<file path="config.mk">
export PLATFORM = ihp-sg13g2
export DESIGN_NAME = ks_pluck_ctrl
export DESIGN_NICKNAME = d
export VERILOG_FILES = /design/src/rtl/ks_pluck_ctrl.sv
export SDC_FILE = /design/constraint.sdc
export NUM_CORES = 1
export LEC_CHECK = 0
export CAP_MARGIN = 20
export CORE_UTILIZATION = 35
export CTS_CLUSTER_DIAMETER = 100
export DETAILED_ROUTE_END_ITERATION = 8
export DONT_BUFFER_PORTS = 1
export MAX_ROUTING_LAYER = Metal4
export PLACE_DENSITY_LB_ADDON = 0.1
export SETUP_SLACK_MARGIN = 0.1
export SLEW_MARGIN = 20
export SYNTH_ARGS = -nofsm -noshare
export SYNTH_HDL_FRONTEND = slang
export SYNTH_SLANG_ARGS = --single-unit
</file>
<file path="constraint.sdc">
create_clock -name lrck -period 8.74 [get_ports lrck]
set_clock_uncertainty 0.05 [all_clocks]
set_input_delay 2.185 -clock lrck [delete_from_list [all_inputs] [get_ports lrck]]
set_output_delay 2.185 -clock lrck [all_outputs]
set_load 0.02 [all_outputs]
</file>
<file path="src/rtl/ks_pluck_ctrl.sv">
// ks_pluck_ctrl: Karplus-Strong voice sequencer (noise burst, ring, damp to muted idle).
// Define KS_NOTE_QUEUE_EN to add a one-entry note buffer that chains bursts back to back.
module ks_pluck_ctrl #(
  parameter int          MIN_PERIOD  = 2,
  parameter int          SUSTAIN_MAX = 48000,
  parameter int          DAMP_STEP   = 8,
  parameter int          DAMP_LEN    = 1024,
  parameter logic [23:0] LFSR_SEED   = 24'h5A5A5A
) (
  input  logic        lrck,
  input  logic        rst,
  input  logic        note_valid,
  output logic        note_ready,
  input  logic [10:0] note_period,
  input  logic [9:0]  note_stretch,
  input  logic [7:0]  note_gain,
  input  logic        note_off,
  output logic        excite,
  output logic [23:0] exc_sample,
  output logic [9:0]  stretch,
  output logic [10:0] period,
  output logic        mute,
  output logic [1:0]  state
);
  localparam int          SW       = $clog2(SUSTAIN_MAX + 1);
  localparam int          DW       = $clog2(DAMP_LEN + 1);
  localparam logic [9:0]  STR_REST = 10'd512;
  localparam logic [23:0] TAPS     = 24'hE10000;
  typedef enum logic [1:0] {IDLE = 2'd0, EXCITE = 2'd1, RING = 2'd2, DAMP = 2'd3} st_t;
  st_t                st_q, st_n;
  logic [23:0]        lfsr_q, lfsr_n;
  logic [10:0]        cnt_q, cnt_n, per_n, sp, per_in, s_up, s_dn;
  logic [SW-1:0]      sus_q, sus_n;
  logic [DW-1:0]      dcnt_q, dcnt_n;
  logic [9:0]         str_n, ss, str_step;
  logic [7:0]         gain_q, gain_n, sg;
  logic               pend_q, pend_n, mute_n, acc, start, rdy_n;
  logic signed [32:0] a, b, prod;
`ifdef KS_NOTE_QUEUE_EN
  logic               qv_q, qv_n;
  logic [10:0]        qper_q, qper_n;
  logic [9:0]         qstr_q, qstr_n;
  logic [7:0]         qgain_q, qgain_n;
`endif
  assign state  = st_q;
  assign lfsr_n = {1'b0, lfsr_q[23:1]} ^ (lfsr_q[0] ? TAPS : 24'd0);
  assign per_in = note_period < 11'(MIN_PERIOD) ? 11'(MIN_PERIOD) : note_period;
  assign s_up   = {1'b0, stretch} + 11'(DAMP_STEP);
  assign s_dn   = {1'b0, stretch} - 11'(DAMP_STEP);
  assign str_step = stretch < STR_REST ? (s_up > 11'd512 ? STR_REST : s_up[9:0])
                                       : (s_dn < 11'd512 ? STR_REST : s_dn[9:0]);
  always_comb begin
    acc    = note_valid && note_ready;
    st_n   = st_q;
    cnt_n  = cnt_q;
    sus_n  = sus_q;
    dcnt_n = dcnt_q;
    per_n  = period;
    gain_n = gain_q;
    pend_n = pend_q;
    str_n  = stretch;
    mute_n = mute;
    start  = acc;
    sp     = per_in;
    ss     = note_stretch;
    sg     = note_gain;
`ifdef KS_NOTE_QUEUE_EN
    qv_n    = qv_q;
    qper_n  = qper_q;
    qstr_n  = qstr_q;
    qgain_n = qgain_q;
`endif
    case (st_q)
      EXCITE: begin
        pend_n = pend_q || (note_off && !acc);
`ifdef KS_NOTE_QUEUE_EN
        // a buffered note takes over the moment the running burst ends
        start = (cnt_q == 11'd0) && (qv_q || acc);
        if (cnt_q == 11'd0 && qv_q) begin
          sp   = qper_q;
          ss   = qstr_q;
          sg   = qgain_q;
          qv_n = 1'b0;
        end else if (acc && cnt_q != 11'd0) begin
          qv_n    = 1'b1;
          qper_n  = per_in;
          qstr_n  = note_stretch;
          qgain_n = note_gain;
        end
`endif
        if (cnt_q != 11'd0) cnt_n = cnt_q - 11'd1;
        else if (pend_n) begin
          st_n   = DAMP;
          dcnt_n = '0;
        end else begin
          st_n  = RING;
          sus_n = '0;
        end
      end
      RING:
        if (note_off || sus_q == SW'(SUSTAIN_MAX - 1)) begin
          st_n   = DAMP;
          dcnt_n = '0;
        end else sus_n = sus_q + SW'(1);
      DAMP:
        if (dcnt_q == DW'(DAMP_LEN - 1)) begin
          st_n   = IDLE;
          mute_n = 1'b1;
          str_n  = STR_REST;
        end else begin
          dcnt_n = dcnt_q + DW'(1);
          str_n  = str_step;
        end
      default: ;
    endcase
    // an accepted note overrides whatever the current state decided, including note_off
    if (start) begin
      st_n   = EXCITE;
      per_n  = sp;
      str_n  = ss;
      gain_n = sg;
      cnt_n  = sp - 11'd1;
      pend_n = 1'b0;
      mute_n = 1'b0;
    end
`ifdef KS_NOTE_QUEUE_EN
    rdy_n = st_n != EXCITE || !qv_n;
`else
    rdy_n = st_n != EXCITE;
`endif
    a    = {{9{lfsr_q[23]}}, lfsr_q};
    b    = {25'd0, gain_n};
    prod = a * b;
  end
  always_ff @(posedge lrck or posedge rst)
    if (rst) begin
      st_q       <= IDLE;
      lfsr_q     <= LFSR_SEED;
      cnt_q      <= '0;
      sus_q      <= '0;
      dcnt_q     <= '0;
      gain_q     <= '0;
      pend_q     <= 1'b0;
      excite     <= 1'b0;
      exc_sample <= '0;
      stretch    <= STR_REST;
      period     <= 11'(MIN_PERIOD);
      mute       <= 1'b1;
      note_ready <= 1'b1;
    end else begin
      st_q       <= st_n;
      lfsr_q     <= lfsr_n;
      cnt_q      <= cnt_n;
      sus_q      <= sus_n;
      dcnt_q     <= dcnt_n;
      gain_q     <= gain_n;
      pend_q     <= pend_n;
      excite     <= st_n == EXCITE;
      exc_sample <= st_n == EXCITE ? 24'(prod >>> 8) : 24'd0;
      stretch    <= str_n;
      period     <= per_n;
      mute       <= mute_n;
      note_ready <= rdy_n;
    end
`ifdef KS_NOTE_QUEUE_EN
  always_ff @(posedge lrck or posedge rst)
    if (rst) begin
      qv_q    <= 1'b0;
      qper_q  <= '0;
      qstr_q  <= '0;
      qgain_q <= '0;
    end else begin
      qv_q    <= qv_n;
      qper_q  <= qper_n;
      qstr_q  <= qstr_n;
      qgain_q <= qgain_n;
    end
`endif
endmodule
</file>
==> out/qor.yml, run 1 <==
outcome: "finished, violations left"
violations: "max-fanout violations"
ant_nets: 0
syn_area_mm2: 0.0271
syn_avg_cell_area_um2: 12.0
syn_nets: 2288
route.metal3.wl_mm: 28.7
die_h_um: 313
ys_warn_count: 1
tns_ns: 0
synthDistinctLibCells: 44
cts_tree: "done"
nets: 2257
crit_required_ns: 8.86
period_share_pct: 82.3
hold_start: "lfsr_q[20]"
cts_made_buffers: 49
worstSetupPathType: "primary input to flip-flop"
grt_max_degree: 17
via_per_inst: 6.63
ctsHoldBuffers: 0
synth_common_cells: "nand2_1, nor2_1, o21ai_1, xnor2_1, buf_1"
max_slew_margin_pct: 75.5
worstSkewPairLatency_ns: 0.30
ys.flop_type: "dfrbpq_1"
numPortBuffers: 0
grt_usage_pct: 11.4
fmax_mhz: 139
critical_path.startpoint_type: "primary input"
seq_area_frac_synth_pct: 21.9
drc: 0
cts.clk_slew.worst_paths_ns: 0.02
die_width_um: 313
drv_fanout: 1
crit_fanout: 8
worstRegToRegCells: 28
vias: 14800
tightest_slew_ns: 0.613
first_iter_violations: 822
die-area_mm2: 0.0981
htreeDepth: 5
drv_slew: 0
timing.rr.end: "exc_sample[22]"
maxCapViolCount: 0
ys_ff_latch: 121
initial_core_util_pct: 35.3
wl_per_cell_um: 28.1
syn_to_final_growth_pct: 3.82
holdPathEnd: "lfsr_q[19]"
tap_cells: 0
hold_class: "flip-flop to flip-flop"
cts_root_buf: "buf_16"
synth_top_area_cell: "dfrbpq_1"
drive_gt1_share_pct: 3.63
core-area_mm2: 0.0767
grt-ovfl-total: 0
rows: 73
io_pins: 83
finalSetupViolCount: 0
gp_congestion: 0.576
netlist.area_leader.share_pct: 21.9
grt_pass1_wl_mm: 96.7
r2r_slack_ns: 3.05
antenna_cells: 0
hold_viol: 0
antenna_found_initial: 0
cts_setup_buffers: 0
cp.arrival_ns: 7.31
grt_pass1_vias: 14500
min_path_cells: 0
metal4_length_mm: 2.22
timing.rr.start: "note_ready"
synth_area_leaders: "dfrbpq_1, xnor2_1, o21ai_1"
rsz0062_at_grt: "no"
cts-resized-gates: 0
wl_metal2_mm: 31.7
cp-end-kind: "flip-flop"
drt-pass1-iter-count: 5
wirelength_mm: 62.7
synthMostInstantiatedCell: "nand2_1"
syn_inst: 2255
place.detailed.hpwl_mm: 50.1
clockBufferDepth: 3
cts_sinks: 121
period_minus_slack_ns: 7.19
==> final cells by class <==
| cell class | count | area [um^2] |
|---|---|---|
| Fill cell | 5040 | 48600 |
| Multi-Input combinational cell | 1791 | 18200 |
| Sequential cell | 121 | 5930 |
| Clock buffer | 49 | 2220 |
| Timing Repair Buffer | 152 | 1100 |
| Inverter | 109 | 650 |
| Clock inverter | 7 | 38.1 |
==> worst max-delay path by stage <==
stage / start / end
after CTS: note_valid / exc_sample[22]
after global placement: note_valid / exc_sample[22]
after detailed placement: note_valid / exc_sample[22]
after global routing: note_valid / exc_sample[22]
final: note_valid / exc_sample[22]
after floorplan: note_valid / exc_sample[20]
==> sequential cells by signal, indices dropped and copies added, names as in the netlist <==
signal / flops
cnt_q: 11
dcnt_q: 11
exc_sample: 24
excite: 1
gain_q: 8
lfsr_q: 24
mute: 1
note_ready: 1
pend_q: 1
period: 11
state: 2
stretch: 10
sus_q: 16
==> critical path, stage by stage <==
cell and delay, ns:
nand2b_2 0.04, buf_1 0.16, buf_1 0.25, mux2_1 0.28
inv_8 0.05, buf_1 0.21, nand2_1 0.14, xnor2_1 0.19
xor2_1 0.21, xnor2_1 0.26, xnor2_1 0.19, a221oi_1 0.25
nor3_2 0.09, mux2_1 0.13, a22oi_1 0.07, o21ai_1 0.23
o21ai_1 0.25, a22oi_1 0.26, a21o_1 0.17, a221oi_1 0.50
a21o_1 0.19, nand4_1 0.28, a22oi_1 0.18, nor3_2 0.08
o21ai_1 0.13, a21o_2 0.15, nand4_1 0.09, a21oi_1 0.08
==> cell usage in the layout (no fill, tap or decap), types with 3 or more instances in the layout <==
cell / netlist / final
inv_2: 4 / 4
nand3_1: 59 / 59
dfrbpq_1: 121 / 121
mux2_1: 34 / 34
a221oi_1: 57 / 57
and2_1: 33 / 33
or3_1: 17 / 17
inv_1: 100 / 107
or4_1: 5 / 5
buf_16: 3 / 49
xor2_1: 57 / 57
nor2_2: 3 / 3
and3_1: 11 / 11
nand2b_1: 51 / 51
a22oi_1: 74 / 74
o21ai_1: 227 / 227
nor3_1: 43 / 43
nand2_1: 281 / 281
nand4_1: 37 / 37
nor2b_1: 38 / 38
nand3b_1: 14 / 14
nand2_2: 5 / 5
inv_8: 3 / 3
nor2_1: 258 / 258
buf_1: 169 / 152
nor3_2: 3 / 3
a21oi_2: 4 / 4
a21o_1: 59 / 59
or2_1: 24 / 24
xnor2_1: 214 / 214
nor4_1: 24 / 24
and4_1: 5 / 5
a21oi_1: 145 / 145
==> per-stage QoR <==
stage	utilization, %	worst slack [ns]	area (um^2)	cells	hold slack (ns)
2_1_floorplan	-	2.91	27100	2255	0.141
6_report	36.7	1.55	28100	2229	0.186
4_1_cts	36.7	1.53	28100	2229	0.189
5_1_grt	36.7	1.06	28100	2229	0.195
3_5_place_dp	33.7	1.20	25900	2173	0.182
3_3_place_gp	33.7	1.34	25900	2173	0.191
==> kinds of logic after synthesis <==
| kind of cell | synth area share, % |
|---|---|
| XOR/XNOR | 14.5 |
| buffers and inverters | 11.0 |
| multiplexers | 2.57 |
| flip-flops | 21.9 |
| AO/OA/AOI/OAI | 21.5 |
| AND/OR/NAND/NOR | 28.5 |
==> layer usage <==
metal / part of all wire, % / GRT usage [%]
Metal5: 0 / -
Metal4: 3.5 / 0.104
Metal3: 46 / 13.7
Metal2: 51 / 19.9
Power of run 1 is left out: the tool's default activity adds up to more than one toggle a clock period on the data nets, which glitch-free logic cannot reach.
==> run 2: changes to the inputs <==
ABC_AREA = 1   (was unset)
clock period = 5.8 ns   (was 8.74 ns; I/O delays follow)
==> run 2 against run 1 <==
The run still ends with max-fanout violations unresolved. Synthesized cell count shrank 17%. Via count shrank 25%. Cell count shrank 15%. Sequential cell count is the same. Count of clock-buffer cells in the layout is the same. Non-clock buffer count shrank 91. Register-to-register slack lost 1.0 ns. Global-route usage shrank 1.2 points. Worst hold slack gained 0.037 ns. Sequential share of layout area grew 4.2 points.
==> out/qor.yml, run 2 <==
outcome: "finished, violations left"  # unchanged
violations: "max-fanout violations"  # unchanged
ys_ff_latch: 121  # unchanged
clockBufferDepth: 3  # unchanged
syn_inst: 1865  # was 2255
core-area_mm2: 0.0629  # was 0.0767 mm^2
worstPathBufferInverterCount: 7  # was 4
utilization_pct: 37.3  # was 36.7%
io_pins: 83  # unchanged
drive_gt1_share_pct: 8.35  # was 3.63%
maxCapViolCount: 0  # unchanged
grt_max_degree: 17  # unchanged
drt-pass1-iter-count: 5  # unchanged
wirelength_mm: 46.8  # was 62.7 mm
cts_made_buffers: 49  # unchanged
syn_nets: 1898  # was 2288
biggestRegsByFlops: "exc_sample: 24 flops, lfsr_q: 24 flops, sus_q: 16 flops"  # unchanged
mostFrequentLayoutCell: "nand2_1"  # unchanged
wl_metal2_mm: 24.2  # was 31.7 mm
rsz0062_at_grt: "no"  # unchanged
crit_required_ns: 6.00  # was 8.86 ns
worstSetupPathType: "primary input to flip-flop"  # unchanged
die-area_mm2: 0.0827  # was 0.0981 mm^2
place.detailed.hpwl_mm: 39.3  # was 50.1 mm
syn_area_mm2: 0.0223  # was 0.0271 mm^2
critical_path.startpoint_type: "primary input"  # unchanged
htreeDepth: 5  # unchanged
finalSetupViolCount: 0  # unchanged
synth_common_cells: "nand2_1, nor2_1, inv_1, xor2_1, xnor2_1"  # was nand2_1, nor2_1, o21ai_1, xnor2_1, buf_1
multi_input_area_mm2: 0.0144  # was 0.0182 mm^2
antenna_cells: 0  # unchanged
metal4_length_um: 572  # was 2.22 mm
cts-resized-gates: 0  # unchanged
wl_per_cell_um: 24.6  # was 28.1 um
cpMostUsedCell: "xor2_1"
ys_warn_count: 1  # unchanged
die_width_um: 288  # was 313 um
numPortBuffers: 0  # unchanged
num-fill-cells: 4181  # was 5040
cts_tree: "done"  # unchanged
synth_area_leaders: "dfrbpq_1, xor2_1, nand2_1"  # was dfrbpq_1, xnor2_1, o21ai_1
worstSkewPairLatency_ns: 0.38  # was 0.30 ns
hold_class: "flip-flop to flip-flop"  # unchanged
cp-endpoint: "exc_sample[22]"  # unchanged
seq_area_mm2: 0.00593  # unchanged
worstRegToRegCells: 35  # was 28
syn_to_final_growth_pct: 5.05  # was 3.82%
nets: 1933  # was 2257
netlist.area_leader.share_pct: 26.6  # was 21.9%
initial_core_util_pct: 35.5  # was 35.3%
synthDistinctLibCells: 34  # was 44
ctsHoldBuffers: 0  # unchanged
fmax_mhz: 219
gp_congestion: 0.543  # was 0.576
synth_top_area_cell: "dfrbpq_1"  # unchanged
drc: 0  # unchanged
tightest_slew_ns: 0.427  # was 0.613 ns
synthMostInstantiatedCell: "nand2_1"  # unchanged
slowest_delay_ns: 0.23  # was 0.50 ns
antenna_found_initial: 0  # unchanged
grt_usage_pct: 10.2  # was 11.4%
hold_viol: 0  # unchanged
cp-end-kind: "flip-flop"  # unchanged
first_iter_violations: 426  # was 822
rows: 66  # was 73
drv_fanout: 1  # unchanged
via_per_inst: 5.79  # was 6.63
timing.rr.start: "note_ready"  # unchanged
slowest_stage: "buf_1"  # was a221oi_1
mostFrequentLayoutCells: "nand2_1, nor2_1, inv_1"  # was nand2_1, nor2_1, o21ai_1
critPathLaunch: "note_valid"  # unchanged
grt_pass1_wl_mm: 72.0  # was 96.7 mm
seq_area_frac_synth_pct: 26.6  # was 21.9%
grt_pass1_vias: 11200  # was 14500
drv_slew: 0  # unchanged
route.metal3.wl_mm: 22.0  # was 28.7 mm
cts_setup_buffers: 0  # unchanged
timing.rr.end: "exc_sample[22]"  # unchanged
r2r_slack_ns: 2.00  # was 3.05 ns
cts.clk_slew.worst_paths_ns: 0.03  # was 0.02 ns
period_share_pct: 78.6
crit_fanout: 8  # unchanged
crit_cells: 27  # was 28
grt-ovfl-total: 0  # unchanged
cp_top_family: "simple AND/OR/NAND/NOR gates"  # was compound AO/OA/AOI/OAI gates
tap_cells: 0  # unchanged
vias: 11000  # was 14800
cts_root_buf: "buf_8"  # was buf_16
cp.arrival_ns: 4.76  # was 7.31 ns
max_slew_margin_pct: 83.0  # was 75.5%
syn_avg_cell_area_um2: 12.0  # about the same
ant_nets: 0  # unchanged
period_minus_slack_ns: 4.56
tns_ns: 0  # unchanged
cts_sinks: 121  # unchanged
die_h_um: 288  # was 313 um
ys.flop_type: "dfrbpq_1"  # unchanged
[run 2: cell families (layout without fill, tap and decap cells)]
kind of cell    after synthesis  in the layout  synth area share [%]
compound gates              266            266                  11.7
simple gates                898            898                  33.1
buf+inv                     277            317                  8.92
flops                       121            121                  26.6
xor+xnor                    303            303                  19.7
[run 2: per-stage QoR]
step | hold slack, ns | cells | area (um^2) | worst slack, ns
detailed placement | 0.217 | 1849 | 21900 | 0.823
global placement | 0.215 | 1849 | 21900 | 0.855
CTS | 0.226 | 1905 | 23500 | 1.22
global route | 0.228 | 1905 | 23500 | 0.785
floorplan | 0.141 | 1865 | 22300 | 1.43
finish | 0.222 | 1905 | 23500 | 1.24
[run 2: worst min-delay path by stage]
stage                     startpoint         end  slack [ns]  cells past startpoint
after floorplan           lfsr_q[12]  lfsr_q[11]        0.14                      0
after CTS                 lfsr_q[16]  lfsr_q[15]        0.23                      0
after global placement    lfsr_q[16]  lfsr_q[15]        0.22                      0
after global routing       sus_q[10]   sus_q[11]        0.23                      2
final                     lfsr_q[16]  lfsr_q[15]        0.22                      0
after detailed placement  lfsr_q[16]  lfsr_q[15]        0.22                      0
[run 2: metal layers]
layer	vias up	track usage, %	share of wire (%)
Metal1	5967	-	-
Metal2	4963	17.2	52
Metal3	91	12.9	47
Metal4	0	0	1.2
Metal5	-	-	0
[run 2: layout make-up]
class / count / area share [%]
multi-input combinational: 1467 / 61.4
sequential: 121 / 25.3
clock buffer: 49 / 6.41
inverter: 200 / 4.83
timing repair buffer: 61 / 1.90
clock inverter: 7 / 0.162
Power of run 2 is left out for the same reason.
==> run 3: changes to the inputs <==
ABC_AREA = 0   (was 1)
clock period = 4.3 ns   (was 5.8 ns; I/O delays follow)
==> run 3 against run 2 <==
The flow finishes with violations (max-fanout violations, negative setup slack). Sequential share of layout area fell by 7.3 points. Critical path depth rose by 4. Register-to-register slack got worse by 2.0 ns. Die area rose by 19%. Worst setup slack got worse by 1.8 ns. Global-route usage rose by 1.7 points. Core utilization rose by 5.7 points. Sequential cell count did not move. Largest cell class unchanged.
==> out/qor.yml, run 3 (same netlist as run 1, synthesis figures left out) <==
highest_layer: "Metal4"  # unchanged
route.metal3.wl_mm: 27.2  # was 22.0 mm
fin_ws_ns: -0.517  # was 1.24 ns
drive_gt1_share_pct: 7.71  # was 8.35%
fmax_mhz: 208
place.detailed.hpwl_mm: 53.3  # was 39.3 mm
drc: 0  # unchanged
mostFrequentLayoutCell: "buf_1"  # was nand2_1
nets: 2802  # was 1933
hold_viol: 0  # unchanged
cp.arrival_ns: 4.93  # was 4.76 ns
critical_path.startpoint_type: "primary input"  # unchanged
gp_congestion: 0.570  # was 0.543
worstRegToRegCells: 31  # was 35
wl_metal2_mm: 36.1  # was 24.2 mm
worstSetupPathType: "primary input to flip-flop"  # unchanged
period_minus_slack_ns: 4.82
rsz0062_at_grt: "yes"  # was no
die-area_mm2: 0.0981  # was 0.0827 mm^2
grt_pass1_wl_mm: 103  # was 72.0 mm
drv_fanout: 1  # unchanged
clockBufferDepth: 3  # unchanged
wl_per_cell_um: 23.7  # was 24.6 um
drv_slew: 0  # unchanged
mostFrequentLayoutCells: "buf_1, nand2_1, nor2_1"  # was nand2_1, nor2_1, inv_1
first_iter_violations: 923  # was 426
metal4_length_mm: 2.44  # was 572 um
ctsHoldBuffers: 0  # unchanged
cts.clk_slew.worst_paths_ns: 0.02  # was 0.03 ns
antenna_found_initial: 0  # unchanged
violations: "max-fanout violations, negative setup slack"  # was max-fanout violations
numPortBuffers: 0  # unchanged
cts_sinks: 121  # unchanged
grt_pass1_vias: 16000  # was 11200
via_per_inst: 5.92  # was 5.79
grt-ovfl-total: 0  # unchanged
htreeDepth: 5  # unchanged
ant_nets: 0  # unchanged
max_slew_margin_pct: 81.7  # was 83.0%
io_pins: 83  # unchanged
hold_start: "lfsr_q[12]"  # was lfsr_q[16]
rows: 73  # was 66
tightest_slew_ns: 0.459  # was 0.427 ns
post-place-ws_ns: -1.12  # was 0.823 ns
worstSkewPairLatency_ns: 0.31  # was 0.38 ns
tap_cells: 0  # unchanged
core-area_mm2: 0.0767  # was 0.0629 mm^2
timing.rr.start: "note_ready"  # unchanged
finalSetupViolCount: 10  # was 0
cpMostUsedCell: "a221oi_1"  # was xor2_1
wirelength_mm: 65.8  # was 46.8 mm
r2r_slack_ns: 0.03  # was 2.00 ns
crit_required_ns: 4.41  # was 6.00 ns
hold_class: "flip-flop to flip-flop"  # unchanged
maxCapViolCount: 0  # unchanged
crit_fanout: 8  # unchanged
die_h_um: 313  # was 288 um
outcome: "finished, violations left"  # unchanged
holdPathEnd: "lfsr_q[11]"  # was lfsr_q[15]
cts_made_buffers: 49  # unchanged
slowest_delay_ns: 0.25  # was 0.23 ns
antenna_cells: 0  # unchanged
timing.rr.end: "exc_sample[20]"  # was exc_sample[22]
grt_usage_pct: 12.0  # was 10.2%
drt-pass1-iter-count: 5  # unchanged
syn_to_final_growth_pct: 21.6  # was 5.05%
die_width_um: 313  # was 288 um
grt_max_degree: 17  # unchanged
num-fill-cells: 4937  # was 4181
biggestRegsByFlops: "exc_sample: 24 flops, lfsr_q: 24 flops, sus_q: 16 flops"  # unchanged
period_share_pct: 112
min_path_cells: 0  # unchanged
vias: 16400  # was 11000
cts_root_buf: "buf_16"  # was buf_8
cts_tree: "done"  # unchanged
initial_core_util_pct: 35.3  # was 35.5%
cp-end-kind: "flip-flop"  # unchanged
slowest_stage: "or4_1"  # was buf_1
[run 3: cell types whose count changed in the layout (fill, tap and decap cells not counted), sizes merged, moves of 55 or more]
cell,before,now
buf,110,746
o21ai,91,227
nand2,420,286
inv,207,116
a22oi,16,74
xnor2,126,214
xor2,177,57
a221oi,2,57
[run 3: layout make-up]
cell class / count / area [um^2] / share of cell area, %
Inverter: 109 / 664 / 2.02
Clock buffer: 49 / 2220 / 6.74
Clock inverter: 7 / 38.1 / 0.116
Sequential cell: 121 / 5930 / 18.0
Multi-Input combinational cell: 1791 / 18300 / 55.6
Timing Repair Buffer: 697 / 5790 / 17.6
[run 3: routing by layer]
| metal | vias up | global-route usage, % |
|---|---|---|
| Metal4 | 0 | 0.151 |
| Metal1 | 8725 | - |
| Metal2 | 7344 | 22.5 |
| Metal3 | 360 | 13.0 |
| Metal5 | - | - |
[run 3: worst max-delay path: cells and delay by family]
kind | cells | cell delay [ns]
buffers and inverters | 7 | 0.67
xor gates and xnor gates | 3 | 0.40
AOI/OAI and AO/OA | 10 | 1.21
and+or+nand+nor | 10 | 1.36
muxes | 1 | 0.22
[run 3: worst max path at each step]
stage,from,endpoint,slack (ns)
finish,note_valid,exc_sample[20],-0.52
global route,note_valid,exc_sample[20],-0.91
CTS,note_valid,exc_sample[22],-0.51
detailed placement,note_valid,exc_sample[22],-1.12
global placement,note_valid,exc_sample[22],-1.10
floorplan,note_valid,exc_sample[22],-0.39
[run 3: through the flow]
step / hold slack [ns] / cells / TNS (ns) / cell area, um^2 / util, %
finish: 0.205 / 2774 / -3.28 / 33000 / 43.0
global route: 0.192 / 2774 / -7.19 / 33000 / 43.0
global placement: 0.200 / 2670 / -10.40 / 30000 / 39.1
floorplan: 0.141 / 2255 / -1.84 / 27200 / -
CTS: 0.208 / 2746 / -3.08 / 32600 / 42.5
detailed placement: 0.203 / 2670 / -10.91 / 30000 / 39.1
[run 3: repair_timing]
item	in CTS	in global routing
gates resized for setup	29	29
gates cloned	0	0
setup buffers	20	28
endpoints found under the setup margin	15	15
pin swaps	33	45
Power of run 3 is left out for the same reason.
